$ cat src/rtl/cpu_cycle_sequencer_if.sv
// Purpose : bundles the CPU control sequencer's fetch, decode, execute, memory and debug signals.
// Ports   : master = sequencer side (drives pc/ir/flags/strobes/requests); slave = core/memory side.
// Params  : ADDR_W = PC and branch-target width, CNT_W = retired-instruction counter width.
interface cpu_cycle_sequencer_if #(
    parameter int unsigned ADDR_W = 32,
    parameter int unsigned CNT_W  = 16
);
    logic                run;
    logic                imem_req;
    logic                imem_ack;
    logic [31:0]         imem_rdata;
    logic [ADDR_W-1:0]   pc;
    logic [31:0]         ir;
    logic [3:0]          cond_in;
    logic                is_mem;
    logic                is_load;
    logic                is_branch;
    logic                writes_rd;
    logic                s_bit;
    logic [3:0]          alu_flags;
    logic [ADDR_W-1:0]   branch_target;
    logic                dmem_req;
    logic                dmem_ack;
    logic                rf_read_en;
    logic                alu_en;
    logic                rf_write_en;
    logic [3:0]          cpsr_flags;
    logic [ADDR_W-1:0]   link_addr;
    logic [2:0]          state;
    logic [CNT_W-1:0]    retired_count;

    modport master (
        input  run, imem_ack, imem_rdata, cond_in, is_mem, is_load, is_branch,
               writes_rd, s_bit, alu_flags, branch_target, dmem_ack,
        output imem_req, pc, ir, dmem_req, rf_read_en, alu_en, rf_write_en,
               cpsr_flags, link_addr, state, retired_count
    );

    modport slave (
        output run, imem_ack, imem_rdata, cond_in, is_mem, is_load, is_branch,
               writes_rd, s_bit, alu_flags, branch_target, dmem_ack,
        input  imem_req, pc, ir, dmem_req, rf_read_en, alu_en, rf_write_en,
               cpsr_flags, link_addr, state, retired_count
    );
endinterface

$ cat src/rtl/cpu_cycle_sequencer.sv
// Purpose : multi-cycle FETCH/DECODE/EXEC/MEM/WB control sequencer owning PC, IR, CPSR flags and retire count.
// Latency : zero-wait 2 (skip), 3 (branch / no-write ALU), 4 (ALU+WB, store), 5 (load) cycles FETCH-to-FETCH.
// Backpressure: imem_req/dmem_req are held until the matching ack; every wait cycle stalls the FSM in place.
// Ports   : clk, rst (async, active high) plus io_bus (master modport of cpu_cycle_sequencer_if).
module cpu_cycle_sequencer #(
    parameter int unsigned       ADDR_W   = 32,
    parameter logic [ADDR_W-1:0] RESET_PC = '0,
    parameter int unsigned       PC_STEP  = 4,
    parameter int unsigned       CNT_W    = 16
) (
    input  logic                  clk,
    input  logic                  rst,
    cpu_cycle_sequencer_if.master io_bus
);

    typedef enum logic [2:0] {
        ST_FETCH  = 3'd0,
        ST_DECODE = 3'd1,
        ST_EXEC   = 3'd2,
        ST_MEM    = 3'd3,
        ST_WB     = 3'd4
    } state_t;

    state_t             r_state;
    logic [ADDR_W-1:0]  r_pc;
    logic [31:0]        r_ir;
    logic [3:0]         r_flags;
    logic [CNT_W-1:0]   r_retired;
    logic               r_rf_read_en;
    logic               r_alu_en;
    logic               r_rf_write_en;
    logic               r_dmem_req;

    logic               w_imem_req;
    logic               w_cond_pass;
    logic [ADDR_W-1:0]  w_link_addr;
    logic               w_n;
    logic               w_z;
    logic               w_c;
    logic               w_v;

    assign {w_n, w_z, w_c, w_v} = r_flags;

    // The fetch request follows run directly so a stopped core never issues a
    // request; rst is folded in so the request drops the instant reset rises.
    assign w_imem_req  = (r_state == ST_FETCH) && io_bus.run && !rst;
    assign w_link_addr = r_pc + ADDR_W'(PC_STEP);

    // ARM condition-code evaluation against the committed flags.
    always_comb begin
        w_cond_pass = 1'b0;
        case (io_bus.cond_in)
            4'h0:    w_cond_pass = w_z;
            4'h1:    w_cond_pass = !w_z;
            4'h2:    w_cond_pass = w_c;
            4'h3:    w_cond_pass = !w_c;
            4'h4:    w_cond_pass = w_n;
            4'h5:    w_cond_pass = !w_n;
            4'h6:    w_cond_pass = w_v;
            4'h7:    w_cond_pass = !w_v;
            4'h8:    w_cond_pass = w_c && !w_z;
            4'h9:    w_cond_pass = !w_c || w_z;
            4'hA:    w_cond_pass = (w_n == w_v);
            4'hB:    w_cond_pass = (w_n != w_v);
            4'hC:    w_cond_pass = !w_z && (w_n == w_v);
            4'hD:    w_cond_pass = w_z || (w_n != w_v);
            4'hE:    w_cond_pass = 1'b1;
            default: w_cond_pass = 1'b0;
        endcase
    end

    // Strobes are registered alongside the state transition that enters the
    // state they belong to, so each is high exactly while the FSM sits there.
    // Every retire path loads the next PC, bumps the counter and returns to FETCH.
    always_ff @(posedge clk or posedge rst) begin
        if (rst) begin
            r_state       <= ST_FETCH;
            r_pc          <= RESET_PC;
            r_ir          <= '0;
            r_flags       <= '0;
            r_retired     <= '0;
            r_rf_read_en  <= 1'b0;
            r_alu_en      <= 1'b0;
            r_rf_write_en <= 1'b0;
            r_dmem_req    <= 1'b0;
        end else begin
            case (r_state)
                ST_FETCH: begin
                    if (w_imem_req && io_bus.imem_ack) begin
                        r_ir         <= io_bus.imem_rdata;
                        r_rf_read_en <= 1'b1;
                        r_state      <= ST_DECODE;
                    end
                end
                ST_DECODE: begin
                    r_rf_read_en <= 1'b0;
                    if (w_cond_pass) begin
                        r_alu_en <= 1'b1;
                        r_state  <= ST_EXEC;
                    end else begin
                        r_pc      <= w_link_addr;
                        r_retired <= r_retired + CNT_W'(1);
                        r_state   <= ST_FETCH;
                    end
                end
                ST_EXEC: begin
                    r_alu_en <= 1'b0;
                    if (io_bus.s_bit) begin
                        r_flags <= io_bus.alu_flags;
                    end
                    if (io_bus.is_branch) begin
                        r_pc      <= io_bus.branch_target;
                        r_retired <= r_retired + CNT_W'(1);
                        r_state   <= ST_FETCH;
                    end else if (io_bus.is_mem) begin
                        r_dmem_req <= 1'b1;
                        r_state    <= ST_MEM;
                    end else if (io_bus.writes_rd) begin
                        r_rf_write_en <= 1'b1;
                        r_state       <= ST_WB;
                    end else begin
                        r_pc      <= w_link_addr;
                        r_retired <= r_retired + CNT_W'(1);
                        r_state   <= ST_FETCH;
                    end
                end
                ST_MEM: begin
                    if (io_bus.dmem_ack) begin
                        r_dmem_req <= 1'b0;
                        if (io_bus.is_load) begin
                            r_rf_write_en <= 1'b1;
                            r_state       <= ST_WB;
                        end else begin
                            r_pc      <= w_link_addr;
                            r_retired <= r_retired + CNT_W'(1);
                            r_state   <= ST_FETCH;
                        end
                    end
                end
                ST_WB: begin
                    r_rf_write_en <= 1'b0;
                    r_pc          <= w_link_addr;
                    r_retired     <= r_retired + CNT_W'(1);
                    r_state       <= ST_FETCH;
                end
                default: begin
                    r_rf_read_en  <= 1'b0;
                    r_alu_en      <= 1'b0;
                    r_rf_write_en <= 1'b0;
                    r_dmem_req    <= 1'b0;
                    r_state       <= ST_FETCH;
                end
            endcase
        end
    end

    assign io_bus.imem_req      = w_imem_req;
    assign io_bus.pc            = r_pc;
    assign io_bus.ir            = r_ir;
    assign io_bus.dmem_req      = r_dmem_req;
    assign io_bus.rf_read_en    = r_rf_read_en;
    assign io_bus.alu_en        = r_alu_en;
    assign io_bus.rf_write_en   = r_rf_write_en;
    assign io_bus.cpsr_flags    = r_flags;
    assign io_bus.link_addr     = w_link_addr;
    assign io_bus.state         = r_state;
    assign io_bus.retired_count = r_retired;

endmodule

$ cat src/flat_wrapper.sv
// flat-port wrapper written by rule: the top's interface ports become plain ports
module cpu_cycle_sequencer_flat 
#(
    parameter int unsigned       ADDR_W   = 32,
    parameter logic [ADDR_W-1:0] RESET_PC = '0,
    parameter int unsigned       PC_STEP  = 4,
    parameter int unsigned       CNT_W    = 16
)
  (clk, rst, io_bus_run, io_bus_imem_ack, io_bus_imem_rdata, io_bus_cond_in, io_bus_is_mem, io_bus_is_load, io_bus_is_branch, io_bus_writes_rd, io_bus_s_bit, io_bus_alu_flags, io_bus_branch_target, io_bus_dmem_ack, io_bus_imem_req, io_bus_pc, io_bus_ir, io_bus_dmem_req, io_bus_rf_read_en, io_bus_alu_en, io_bus_rf_write_en, io_bus_cpsr_flags, io_bus_link_addr, io_bus_state, io_bus_retired_count);
  cpu_cycle_sequencer_if #(.ADDR_W(ADDR_W), .CNT_W(CNT_W)) io_bus_i ();
  input  logic clk;
  input  logic rst;
  input wire logic [$bits(io_bus_i.run)-1:0] io_bus_run;
  input wire logic [$bits(io_bus_i.imem_ack)-1:0] io_bus_imem_ack;
  input wire logic [$bits(io_bus_i.imem_rdata)-1:0] io_bus_imem_rdata;
  input wire logic [$bits(io_bus_i.cond_in)-1:0] io_bus_cond_in;
  input wire logic [$bits(io_bus_i.is_mem)-1:0] io_bus_is_mem;
  input wire logic [$bits(io_bus_i.is_load)-1:0] io_bus_is_load;
  input wire logic [$bits(io_bus_i.is_branch)-1:0] io_bus_is_branch;
  input wire logic [$bits(io_bus_i.writes_rd)-1:0] io_bus_writes_rd;
  input wire logic [$bits(io_bus_i.s_bit)-1:0] io_bus_s_bit;
  input wire logic [$bits(io_bus_i.alu_flags)-1:0] io_bus_alu_flags;
  input wire logic [$bits(io_bus_i.branch_target)-1:0] io_bus_branch_target;
  input wire logic [$bits(io_bus_i.dmem_ack)-1:0] io_bus_dmem_ack;
  output wire logic [$bits(io_bus_i.imem_req)-1:0] io_bus_imem_req;
  output wire logic [$bits(io_bus_i.pc)-1:0] io_bus_pc;
  output wire logic [$bits(io_bus_i.ir)-1:0] io_bus_ir;
  output wire logic [$bits(io_bus_i.dmem_req)-1:0] io_bus_dmem_req;
  output wire logic [$bits(io_bus_i.rf_read_en)-1:0] io_bus_rf_read_en;
  output wire logic [$bits(io_bus_i.alu_en)-1:0] io_bus_alu_en;
  output wire logic [$bits(io_bus_i.rf_write_en)-1:0] io_bus_rf_write_en;
  output wire logic [$bits(io_bus_i.cpsr_flags)-1:0] io_bus_cpsr_flags;
  output wire logic [$bits(io_bus_i.link_addr)-1:0] io_bus_link_addr;
  output wire logic [$bits(io_bus_i.state)-1:0] io_bus_state;
  output wire logic [$bits(io_bus_i.retired_count)-1:0] io_bus_retired_count;
  assign io_bus_i.run = io_bus_run;
  assign io_bus_i.imem_ack = io_bus_imem_ack;
  assign io_bus_i.imem_rdata = io_bus_imem_rdata;
  assign io_bus_i.cond_in = io_bus_cond_in;
  assign io_bus_i.is_mem = io_bus_is_mem;
  assign io_bus_i.is_load = io_bus_is_load;
  assign io_bus_i.is_branch = io_bus_is_branch;
  assign io_bus_i.writes_rd = io_bus_writes_rd;
  assign io_bus_i.s_bit = io_bus_s_bit;
  assign io_bus_i.alu_flags = io_bus_alu_flags;
  assign io_bus_i.branch_target = io_bus_branch_target;
  assign io_bus_i.dmem_ack = io_bus_dmem_ack;
  assign io_bus_imem_req = io_bus_i.imem_req;
  assign io_bus_pc = io_bus_i.pc;
  assign io_bus_ir = io_bus_i.ir;
  assign io_bus_dmem_req = io_bus_i.dmem_req;
  assign io_bus_rf_read_en = io_bus_i.rf_read_en;
  assign io_bus_alu_en = io_bus_i.alu_en;
  assign io_bus_rf_write_en = io_bus_i.rf_write_en;
  assign io_bus_cpsr_flags = io_bus_i.cpsr_flags;
  assign io_bus_link_addr = io_bus_i.link_addr;
  assign io_bus_state = io_bus_i.state;
  assign io_bus_retired_count = io_bus_i.retired_count;
  cpu_cycle_sequencer #(.ADDR_W(ADDR_W), .RESET_PC(RESET_PC), .PC_STEP(PC_STEP), .CNT_W(CNT_W)) u_core (.clk(clk), .rst(rst), .io_bus(io_bus_i));
endmodule
$ cat config.mk
export PLATFORM = asap7
export DESIGN_NAME = cpu_cycle_sequencer_flat
export DESIGN_NICKNAME = d
export VERILOG_FILES = /design/src/rtl/cpu_cycle_sequencer_if.sv /design/src/rtl/cpu_cycle_sequencer.sv /design/src/flat_wrapper.sv
export SDC_FILE = /design/constraint.sdc
export NUM_CORES = 1
export LEC_CHECK = 0
export BUFFER_PORTS_ARGS = -buffer_cell BUFx2_ASAP7_75t_R
export CORE_ASPECT_RATIO = 0.6
export CORE_MARGIN = 1.2
export CORE_UTILIZATION = 55
export CORNER = WC
export CTS_CLUSTER_SIZE = 25
export DETAILED_ROUTE_END_ITERATION = 7
export GPL_TIMING_DRIVEN = 0
export HOLD_SLACK_MARGIN = 10.0
export PLACE_DENSITY = 0.91
export SYNTH_ARGS = -nofsm -noshare
export SYNTH_HDL_FRONTEND = slang
export SYNTH_SLANG_ARGS = --single-unit
$ cat constraint.sdc
# times in ps, capacitances in fF
create_clock -name clk -period 2220 [get_ports clk]
set_clock_uncertainty 15 [all_clocks]
set_input_delay 222 -clock clk [delete_from_list [all_inputs] [get_ports clk]]
set_output_delay 222 -clock clk [all_outputs]
set_load 5 [all_outputs]
==> flow_summary.ini, run 1 <==
[status]
outcome = completed

[global_route]
first_global_vias = 6222
globalRouteOverflowTotal = 0
grtUsageTotal_pct = 11.8
grt_pass1_wl_mm = 3.22
grt_start_max_net_pins = 36

[clock_network]
ctsRootBufferMaster = BUFx4_ASAP7_75t_R
cts.sinks = 91
clk_pin_slew_ps = 46
post-cts-setup-buffers = 0
tritoncts = done
htree_num_levels = 3
cts.repair.resized = 0
cts.hold.buffers_added = 0
cts-buffers-inserted = 9
clk_latency_ps = 96
longest_clk_path_bufs = 2

[critical_path]
timing.critical_path.cells = OR5x1, OR3x1, BUFx3, OR4x1, BUFx6f, OR5x1, XNOR2x2, BUFx2
worstPathBufferInverterCount = 3
setup.reg_to_reg.worst_slack_ps = 1568
critical_path.reg2reg.endpoint = u_core.io_bus.pc[28]$_DFFE_PP0P_
slowest_stage_delay_cp_ps = 132
slowest_stage = DFFASRHQNx1_ASAP7_75t_R
path_max_fanout = 9
critical_path_required_ps = 1983
critical_path.startpoint_type = flip-flop
timing.rr.start = u_core.io_bus.pc[2]$_DFFE_PP0P_
ff2ff_path_depth = 9
path_common_cell = OR5x1_ASAP7_75t_R
startpoint = u_core.io_bus.pc[2]$_DFFE_PP0P_
worst_ep_arrival_time_ps = 701
critPathKind = flip-flop to output pin
critPathTopFamily = simple AND/OR/NAND/NOR gates
critical_path.endpoint_type = output pin

[timing]
timing.final.setup_violations = 0
finalHoldViolations = 0
worst_slew_margin_rel_pct = 65.9
clock.fmax_mhz = 1070
post-route-min-period_ps = 938
timing.final.ws_setup_ps = 1282
fin_worst_hold_slack_ps = 66.9
setup_repair_after_global_routing_missed_its_margin = false
finalCritPeriodShare_pct = 42.2
timing_max_transition_violations_final = 0
actual_transition_at_the_worst_max_transition_pin_ps = 109
setup_total_negative_slack_ps = 0

[pwr]
static_leakage_nw = 1080
power.ir.vdd_worst_mv = 1.13
p_per_area_nw_per_um2 = 2180
power_mw = 0.227

[synth]
synth_top_area_cell = DFFASRHQNx1_ASAP7_75t_R
yosys_register_bits = 91
ys_types = 29
syn-mean-instance-area_um2 = 0.134
yosys_warning_count = 1
synth_top_cells_by_area = DFFASRHQNx1_ASAP7_75t_R, AO21x1_ASAP7_75t_R, XNOR2x2_ASAP7_75t_R, OA21x2_ASAP7_75t_R, INVx1_ASAP7_75t_R
synth.yosys.seq_area_share_pct = 42.9
synthCells = 602
netlist_area_um2 = 80.4
post_synth_top_area_share_pct = 42.9

[worst_hold_path]
hold-path-cell-count = 1
hold_path_class = flip-flop to flip-flop
hold-path-endpoint = u_core.io_bus.dmem_req$_DFFE_PP0P_
min-delay-start = u_core.io_bus.dmem_req$_DFFE_PP0P_

[cells_and_area]
syn2layout_area_growth_pct = 29.1
instances_no_fill = 981
drive_gt1_share_pct = 44.5
insertedDiodeCount = 0
fin_nets = 991

[floorplanning]
chipWidth_um = 18.0
start_util_pct = 56.3
pin_count = 206
floorplan.core_area_um2 = 143
row_count = 34
chipHeight_um = 11.8
dieArea_um2 = 212

[placed_design]
placement.io_buffers = 204
placement.setup.worst_slack_ps = 1367
dp.final_hpwl_mm = 1.70
finalWeightedCongestion = 0.603
placedCellCount = 966

[drt]
drt_pre_antenna_iters = 4
antenna_violating_nets_post_route = 0
route.detailed.vias_per_inst = 6.99
routed_wl_mm = 2.10
starting_drc_count_in_detailed_routing = 221
post-route-drc-count = 0
routed-via-count = 6860
routed_wire_length_per_instance_um = 2.14

[job]
timing.max_cap.violations = 0
## sequential cells by signal (all words and copies together) (netlist names), 3 cells and up
name / cells
u_core.io_bus.pc: 32
u_core.io_bus.state: 3
u_core.io_bus.cpsr_flags: 4
u_core.io_bus.retired_count: 16
u_core.io_bus.ir: 32
## worst max-delay path by stage
stage / cells past startpoint / slack [ps] / endpoint
finish: 8 / 1282 / io_bus_link_addr[29]
global route: 8 / 1266 / io_bus_link_addr[29]
CTS: 8 / 1288 / io_bus_link_addr[29]
detailed placement: 8 / 1367 / io_bus_imem_req
global placement: 6 / 889 / io_bus_imem_req
floorplan: 4 / 1096 / io_bus_imem_req
## report_power, final
part,leakage (nW),total (mW),internal (mW),switching (mW)
clock network,24.8,0.0211,0.00715,0.0139
registers,246,0.0699,0.0574,0.0123
logic,812,0.136,0.0572,0.0776
## worst register-to-register path: stages, from the launching register on
cell                     delay [ps]
DFFASRHQNx1_ASAP7_75t_R         132
OR5x1_ASAP7_75t_R               101
OR3x1_ASAP7_75t_R                55
BUFx3_ASAP7_75t_R                41
OR4x1_ASAP7_75t_R                66
BUFx6f_ASAP7_75t_R               37
OR4x1_ASAP7_75t_R                76
OR3x1_ASAP7_75t_R                50
OA21x2_ASAP7_75t_R               29
OAI22x1_ASAP7_75t_R              18
## layout by cell type, fill, tap and decap left out, types with 2 or more instances in the layout
cell	instances
OR2x2_ASAP7_75t_R	6
NAND2x1_ASAP7_75t_R	22
OR3x1_ASAP7_75t_R	19
INVx4_ASAP7_75t_R	3
AOI21x1_ASAP7_75t_R	14
AO21x1_ASAP7_75t_R	75
INVx1_ASAP7_75t_R	105
OAI21x1_ASAP7_75t_R	9
OA211x2_ASAP7_75t_R	13
BUFx16f_ASAP7_75t_R	2
TIEHIx1_ASAP7_75t_R	91
OA21x2_ASAP7_75t_R	58
DFFASRHQNx1_ASAP7_75t_R	91
NOR3x1_ASAP7_75t_R	2
AND3x1_ASAP7_75t_R	21
XNOR2x2_ASAP7_75t_R	39
AOI22x1_ASAP7_75t_R	2
OR4x1_ASAP7_75t_R	8
OAI22x1_ASAP7_75t_R	8
AND2x2_ASAP7_75t_R	24
AND5x1_ASAP7_75t_R	5
BUFx2_ASAP7_75t_R	243
NOR2x1_ASAP7_75t_R	14
OR5x1_ASAP7_75t_R	4
AND4x1_ASAP7_75t_R	16
BUFx4_ASAP7_75t_R	9
## routing by layer
layer	vias up	wire length [um]	global-route usage [%]
M7	-	0	0
M6	0	0	0
M5	0	153	4.21
M4	166	290	4.68
M3	614	878	20.8
M2	3573	774	28.9
M1	2507	-	-
## through the flow
step                      util, %  area (um^2)
after floorplan                 -         84.3
after global placement       70.9          101
after detailed placement     71.4          102
after CTS                    72.7          104
after global routing         72.7          104
final                        72.7          104
## cell families (layout without fill, tap and decap cells)
logic type	after synthesis	count (layout)	share of synthesized area (%)
buffers and inverters	147	368	9.59
AND/OR/NAND/NOR	141	141	16.3
flip-flops	91	91	42.9
other	1	91	0.0544
XOR/XNOR	41	41	8.20
AO/OA/AOI/OAI	181	181	23.0
## cell type report
cell class / count / area [um^2]
timing repair buffer: 206 / 15.5
fill: 802 / 39.0
multi-input combinational: 363 / 38.1
clock buffer: 9 / 0.919
clock inverter: 6 / 1.02
tap: 68 / 1.98
sequential: 91 / 34.5
buffer: 41 / 3.08
inverter: 106 / 4.68
tie: 91 / 3.98
## Yosys cell counts (all sizes together)
| master | instances |
|---|---|
| INV | 106 |
| DFFASRHQN | 91 |
| AO21 | 75 |
| OA21 | 58 |
| BUF | 41 |
| XNOR2 | 40 |
| AND2 | 24 |
| NAND2 | 22 |
| AND3 | 21 |
| OR3 | 19 |
| AND4 | 16 |
| AOI21 | 14 |
| NOR2 | 14 |
| OA211 | 13 |
| OAI21 | 9 |
| OAI22 | 8 |
| OR4 | 8 |
| OR2 | 6 |
| AND5 | 5 |
| OR5 | 4 |
| AOI22 | 2 |
| NOR3 | 2 |
| AO222 | 1 |
| OA22 | 1 |
| TIEHI | 1 |
| XOR2 | 1 |
Power figures use the tool's default switching activity.
==> inputs of run 2 (changes only) <==
CORE_UTILIZATION = 53   (was 55)
PLACE_DENSITY = 0.88   (was 0.91)
clock period = 900 ps   (was 2220 ps; I/O delays follow)
==> run 2 against run 1 <==
Cell area up 3.0%. Global-route usage shrank 0.13 points. Worst hold slack worse by 48 ps. Critical path depth stayed put. Cell count grew 4.6%. Utilization grew 0.93 points. Non-clock buffer count is 44 higher. Die area increased by 3.1%. Register-to-register slack lost 1300 ps.
==> flow_summary.ini, run 2 (synthesized netlist as in run 1, its figures left out) <==
[status]
outcome = completed

[floorplanning]
start_util_pct = 55.4
chipHeight_um = 11.9
pin_count = 206
chipWidth_um = 18.3
row_count = 34
dieArea_um2 = 219
floorplan.core_area_um2 = 145

[pwr]
power.share.combinational_pct = 59.8
static_leakage_nw = 1130
power.internal_mw = 0.305
power.net_switching_mw = 0.256
seq_power_share_pct = 30.6
power.ir.vdd_worst_mv = 2.97
switching_fraction_of_total_power_pct = 45.5
p_per_area_nw_per_um2 = 5250
power.clock.fraction_pct = 9.7

[global_route]
first_global_vias = 6566
globalRouteOverflowTotal = 0
grtUsageTotal_pct = 11.7
grt_pass1_wl_mm = 3.30
grt_start_max_net_pins = 40

[drt]
routed_wl_mm = 2.14
routed-via-count = 7135
routed_wire_length_per_instance_um = 2.09
drt_pre_antenna_iters = 5
post-route-drc-count = 0
starting_drc_count_in_detailed_routing = 186
antenna_violating_nets_post_route = 0
route.detailed.vias_per_inst = 6.95

[timing]
setup_repair_after_global_routing_missed_its_margin = false
fin_worst_hold_slack_ps = 19.1
post-route-min-period_ps = 800
setup_total_negative_slack_ps = 0
actual_transition_at_the_worst_max_transition_pin_ps = 108
clock.fmax_mhz = 1250
finalHoldViolations = 0
worst_slew_margin_rel_pct = 66.3
finalCritPeriodShare_pct = 88.9
timing.final.setup_violations = 0
timing_max_transition_violations_final = 0

[clock_network]
ctsRootBufferMaster = BUFx4_ASAP7_75t_R
cts-buffers-inserted = 9
clk_pin_slew_ps = 42
longest_clk_path_bufs = 2
clk_latency_ps = 96
post-cts-setup-buffers = 0
tritoncts = done
htree_num_levels = 3
cts.sinks = 91

[critical_path]
slowest_stage = DFFASRHQNx1_ASAP7_75t_R
timing.critical_path.cells = OR5x1, OR3x1, BUFx3, OR4x1, BUFx6f, OR5x1, XNOR2x2, BUFx2
path_common_cell = OR5x1_ASAP7_75t_R
critPathKind = flip-flop to output pin
path_max_fanout = 9
slowest_stage_delay_cp_ps = 128
critical_path.startpoint_type = flip-flop
critical_path_required_ps = 795
worst_ep_arrival_time_ps = 695
critical_path.endpoint_type = output pin

[worst_hold_path]
hold_path_class = primary input to asynchronous set/reset pin

[placed_design]
placement.io_buffers = 204
dp.final_hpwl_mm = 1.67
finalWeightedCongestion = 0.576

[cells_and_area]
drive_gt1_share_pct = 47.1
layout_commonest_cell = BUFx2_ASAP7_75t_R
syn2layout_area_growth_pct = 33.0
fin_nets = 1035
insertedDiodeCount = 0
most-common-layout-cells = BUFx2_ASAP7_75t_R, INVx1_ASAP7_75t_R, DFFASRHQNx1_ASAP7_75t_R, TIEHIx1_ASAP7_75t_R, AO21x1_ASAP7_75t_R

[job]
timing.max_cap.violations = 0
run 2: worst paths after layout:
kind / start / to / slack (ps) / cells after the start
hold reg to reg: u_core.io_bus.dmem_req$_DFFE_PP0P_ / u_core.io_bus.dmem_req$_DFFE_PP0P_ / 67 / 1
setup / recovery: u_core.io_bus.pc[2]$_DFFE_PP0P_ / io_bus_link_addr[29] / 100 / 8
setup reg to reg: u_core.io_bus.pc[2]$_DFFE_PP0P_ / u_core.io_bus.pc[28]$_DFFE_PP0P_ / 255 / 9
max in group asynchronous: rst / u_core.io_bus.pc[24]$_DFFE_PP0P_ / 702 / 5
min in group clk: io_bus_branch_target[28] / u_core.io_bus.pc[28]$_DFFE_PP0P_ / 24 / 4
hold / removal: rst / u_core.io_bus.ir[29]$_DFFE_PP0P_ / 19 / 3
run 2: critical path: cells and delay by family (launching register included):
kind / cells / cell delay, ps
DFF: 1 / 128
and+or+nand+nor: 4 / 295
buffers and inverters: 3 / 121
xor gates and xnor gates: 1 / 52
run 2: power groups by stage:
stage | registers [mW] | logic, mW | clock network [mW]
after global routing | 0.174 | 0.349 | 0.0575
final | 0.172 | 0.336 | 0.0542
after floorplan | 0.171 | 0.251 | 0
after CTS | 0.171 | 0.336 | 0.0546
after global placement | 0.174 | 0.329 | 0
after detailed placement | 0.174 | 0.333 | 0
run 2: per-layer routing:
| metal | global-route usage [%] | vias to the layer above | wire [um] |
|---|---|---|---|
| M5 | 4.22 | 0 | 157 |
| M3 | 21.1 | 652 | 906 |
| M4 | 4.38 | 163 | 287 |
| M7 | 0 | - | 0 |
| M2 | 28.1 | 3725 | 792 |
| M6 | 0 | 0 | 0 |
| M1 | - | 2595 | - |
run 2: what timing repair did:
item                                   in CTS  in global routing
endpoints found under the hold margin      67                  0
setup endpoints to repair                   0                  0
hold buffers                               44                  0
resized for setup                           0                  0
run 2: through the flow:
step / util, % / total power [mW] / area [um^2] / setup slack (ps) / cells
CTS: 73.6 / 0.562 / 107 / 101 / 1026
finish: 73.6 / 0.562 / 107 / 100 / 1026
floorplan: - / 0.422 / 84.3 / 25.2 / 692
global placement: 69.7 / 0.504 / 101 / -176 / 964
detailed placement: 70.1 / 0.507 / 102 / 218 / 966
global route: 73.6 / 0.580 / 107 / 76.6 / 1026
run 2: layout make-up:
class                           instances  area, um^2
Multi-Input combinational cell        363        38.1
Clock buffer                           10        1.09
Fill cell                             772        38.3
Timing Repair Buffer                  250        18.7
Clock inverter                          6       0.787
Tap cell                               68        1.98
Sequential cell                        91        34.5
Tie cell                               91        3.98
Buffer                                 41        3.08
Inverter                              106        4.68
==> inputs of run 3 (changes only) <==
CAP_MARGIN = 10   (was default)
PLACE_DENSITY = 0.83   (was 0.88)
==> run 3 against run 2 <==
Maximum frequency fell by 1.0%. Combinational power hardly changed. Critical path type unchanged. Count of clock-buffer cells in the layout shrank 1. Sequential power is essentially flat.
==> flow_summary.ini, run 3 (synthesized netlist as in run 1, its figures left out) <==
[drt]
drt_pre_antenna_iters = 3
post-route-drc-count = 0
dr_wl_m4_um = 300
antenna_violating_nets_post_route = 0
routed_wl_mm = 2.20
starting_drc_count_in_detailed_routing = 235
routed-via-count = 7199
route.detailed.vias_per_inst = 7.01
routed_wire_length_per_instance_um = 2.14
detail_route.wirelength.m2_um = 751
route.m3.wl_um = 986

[floorplanning]
row_count = 34
chipWidth_um = 18.3
dieArea_um2 = 219
pin_count = 206
start_util_pct = 55.4
floorplan.core_area_um2 = 145
chipHeight_um = 11.9

[global_route]
grt_start_max_net_pins = 41
grt_pass1_wl_mm = 3.38
grtUsageTotal_pct = 11.9
first_global_vias = 6777
globalRouteOverflowTotal = 0

[critical_path]
critical_path_cell_count = 8
slowest_stage = DFFASRHQNx1_ASAP7_75t_R
timing.critical_path.cells = OR5x1, OR3x1, BUFx3, OR4x1, BUFx6f, OR5x1, XNOR2x2, BUFx2
worst_ep_arrival_time_ps = 703
critPathTopFamily = simple AND/OR/NAND/NOR gates
ff2ff_path_depth = 9
critPathKind = flip-flop to output pin
critical_path_required_ps = 795
path_common_cell = OR5x1_ASAP7_75t_R
slowest_stage_delay_cp_ps = 130
path_max_fanout = 9
critical_path.endpoint_type = output pin
worstPathBufferInverterCount = 3
critical_path.startpoint_type = flip-flop

[timing]
actual_transition_at_the_worst_max_transition_pin_ps = 106
setup_total_negative_slack_ps = 0
timing.final.setup_violations = 0
post-route-min-period_ps = 808
clock.fmax_mhz = 1240
finalHoldViolations = 0
finalCritPeriodShare_pct = 89.8
timing_max_transition_violations_final = 0
worst_slew_margin_rel_pct = 66.9
setup_repair_after_global_routing_missed_its_margin = false

[clock_network]
cts-buffers-inserted = 9
clk_latency_ps = 98
tritoncts = done
post-cts-setup-buffers = 0
cts.repair.resized = 0
cts.sinks = 91
htree_num_levels = 3
ctsRootBufferMaster = BUFx4_ASAP7_75t_R
clk_pin_slew_ps = 49
longest_clk_path_bufs = 2

[placed_design]
dpl-instance-area_um2 = 102
finalWeightedCongestion = 0.611
placement.io_buffers = 204
dp.final_hpwl_mm = 1.74

[cells_and_area]
most-common-layout-cells = BUFx2_ASAP7_75t_R, INVx1_ASAP7_75t_R, DFFASRHQNx1_ASAP7_75t_R, TIEHIx1_ASAP7_75t_R, AO21x1_ASAP7_75t_R
syn2layout_area_growth_pct = 33.6
layout_commonest_cell = BUFx2_ASAP7_75t_R
fin_nets = 1036
insertedDiodeCount = 0
final_util_pct = 74.0
fill_cells = 742
final_design_area_no_fill_um2 = 107
drive_gt1_share_pct = 47.1

[pwr]
power.ir.vdd_worst_mv = 2.79
static_leakage_nw = 1130
p_per_area_nw_per_um2 = 5260

[worst_hold_path]
hold_path_class = primary input to flip-flop
hold-path-cell-count = 4

[status]
outcome = completed

[job]
timing.max_cap.violations = 0
==> run 3: final timing paths <==
path                                                     from                                  to  slack [ps]
max                           u_core.io_bus.pc[2]$_DFFE_PP0P_                io_bus_link_addr[29]          92
min                                  io_bus_branch_target[28]    u_core.io_bus.pc[28]$_DFFE_PP0P_          21
max reg2reg                   u_core.io_bus.pc[2]$_DFFE_PP0P_    u_core.io_bus.pc[28]$_DFFE_PP0P_         244
min reg2reg                u_core.io_bus.dmem_req$_DFFE_PP0P_  u_core.io_bus.dmem_req$_DFFE_PP0P_          67
max in group asynchronous                                 rst    u_core.io_bus.pc[23]$_DFFE_PP0P_         726
min in group asynchronous                                 rst    u_core.io_bus.ir[20]$_DFFE_PP0P_          37
==> run 3: routing by layer <==
| metal | track usage, % | up-vias | part of all wire [%] |
|---|---|---|---|
| M7 | 0 | - | 0 |
| M6 | 0 | 0 | 0 |
| M5 | 4.65 | 0 | 7.4 |
| M4 | 3.73 | 157 | 14 |
| M3 | 22.9 | 675 | 45 |
| M2 | 27.5 | 3770 | 34 |
| M1 | - | 2597 | - |
==> run 3: final cells by class <==
type | instances | area, um^2 | share of cell area (%)
Sequential cell | 91 | 34.5 | 32.1
Clock buffer | 9 | 0.919 | 0.855
Inverter | 106 | 4.68 | 4.36
Timing Repair Buffer | 251 | 18.8 | 17.5
Tie cell | 91 | 3.98 | 3.71
Clock inverter | 7 | 1.36 | 1.26
Tap cell | 68 | 1.98 | 1.85
Buffer | 41 | 3.08 | 2.86
Multi-Input combinational cell | 363 | 38.1 | 35.5
==> run 3: worst reg2reg max path, stage by stage (launching register included) <==
cell and delay [ps]:
DFFASRHQNx1_ASAP7_75t_R 130, OR5x1_ASAP7_75t_R 103, OR3x1_ASAP7_75t_R 58, BUFx3_ASAP7_75t_R 42
OR4x1_ASAP7_75t_R 66, BUFx6f_ASAP7_75t_R 37, OR4x1_ASAP7_75t_R 76, OR3x1_ASAP7_75t_R 50
OA21x2_ASAP7_75t_R 29, OAI22x1_ASAP7_75t_R 19
==> run 3: power by group <==
| part | total (mW) | leakage [nW] | switching [mW] | internal, mW |
|---|---|---|---|---|
| combinational | 0.337 | 854 | 0.193 | 0.143 |
| sequential | 0.172 | 246 | 0.0305 | 0.141 |
| clock | 0.0562 | 29.1 | 0.0372 | 0.0190 |
==> run 3: repair_timing <==
item                                    4_1_cts  5_1_grt
endpoints found under the setup margin        0        0
hold buffers                                 45        0
hold endpoints to repair                     60        0
==> run 3: metrics by stage <==
| step | setup slack, ps | power, mW | instances | hold slack, ps |
|---|---|---|---|---|
| floorplan | 25.2 | 0.422 | 692 | 64.0 |
| global placement | -170 | 0.503 | 964 | 66.3 |
| detailed placement | 214 | 0.508 | 966 | 67.5 |
| CTS | 97.5 | 0.566 | 1027 | 18.7 |
| global route | 78.7 | 0.583 | 1027 | 16.4 |
| finish | 92.1 | 0.565 | 1027 | 20.6 |
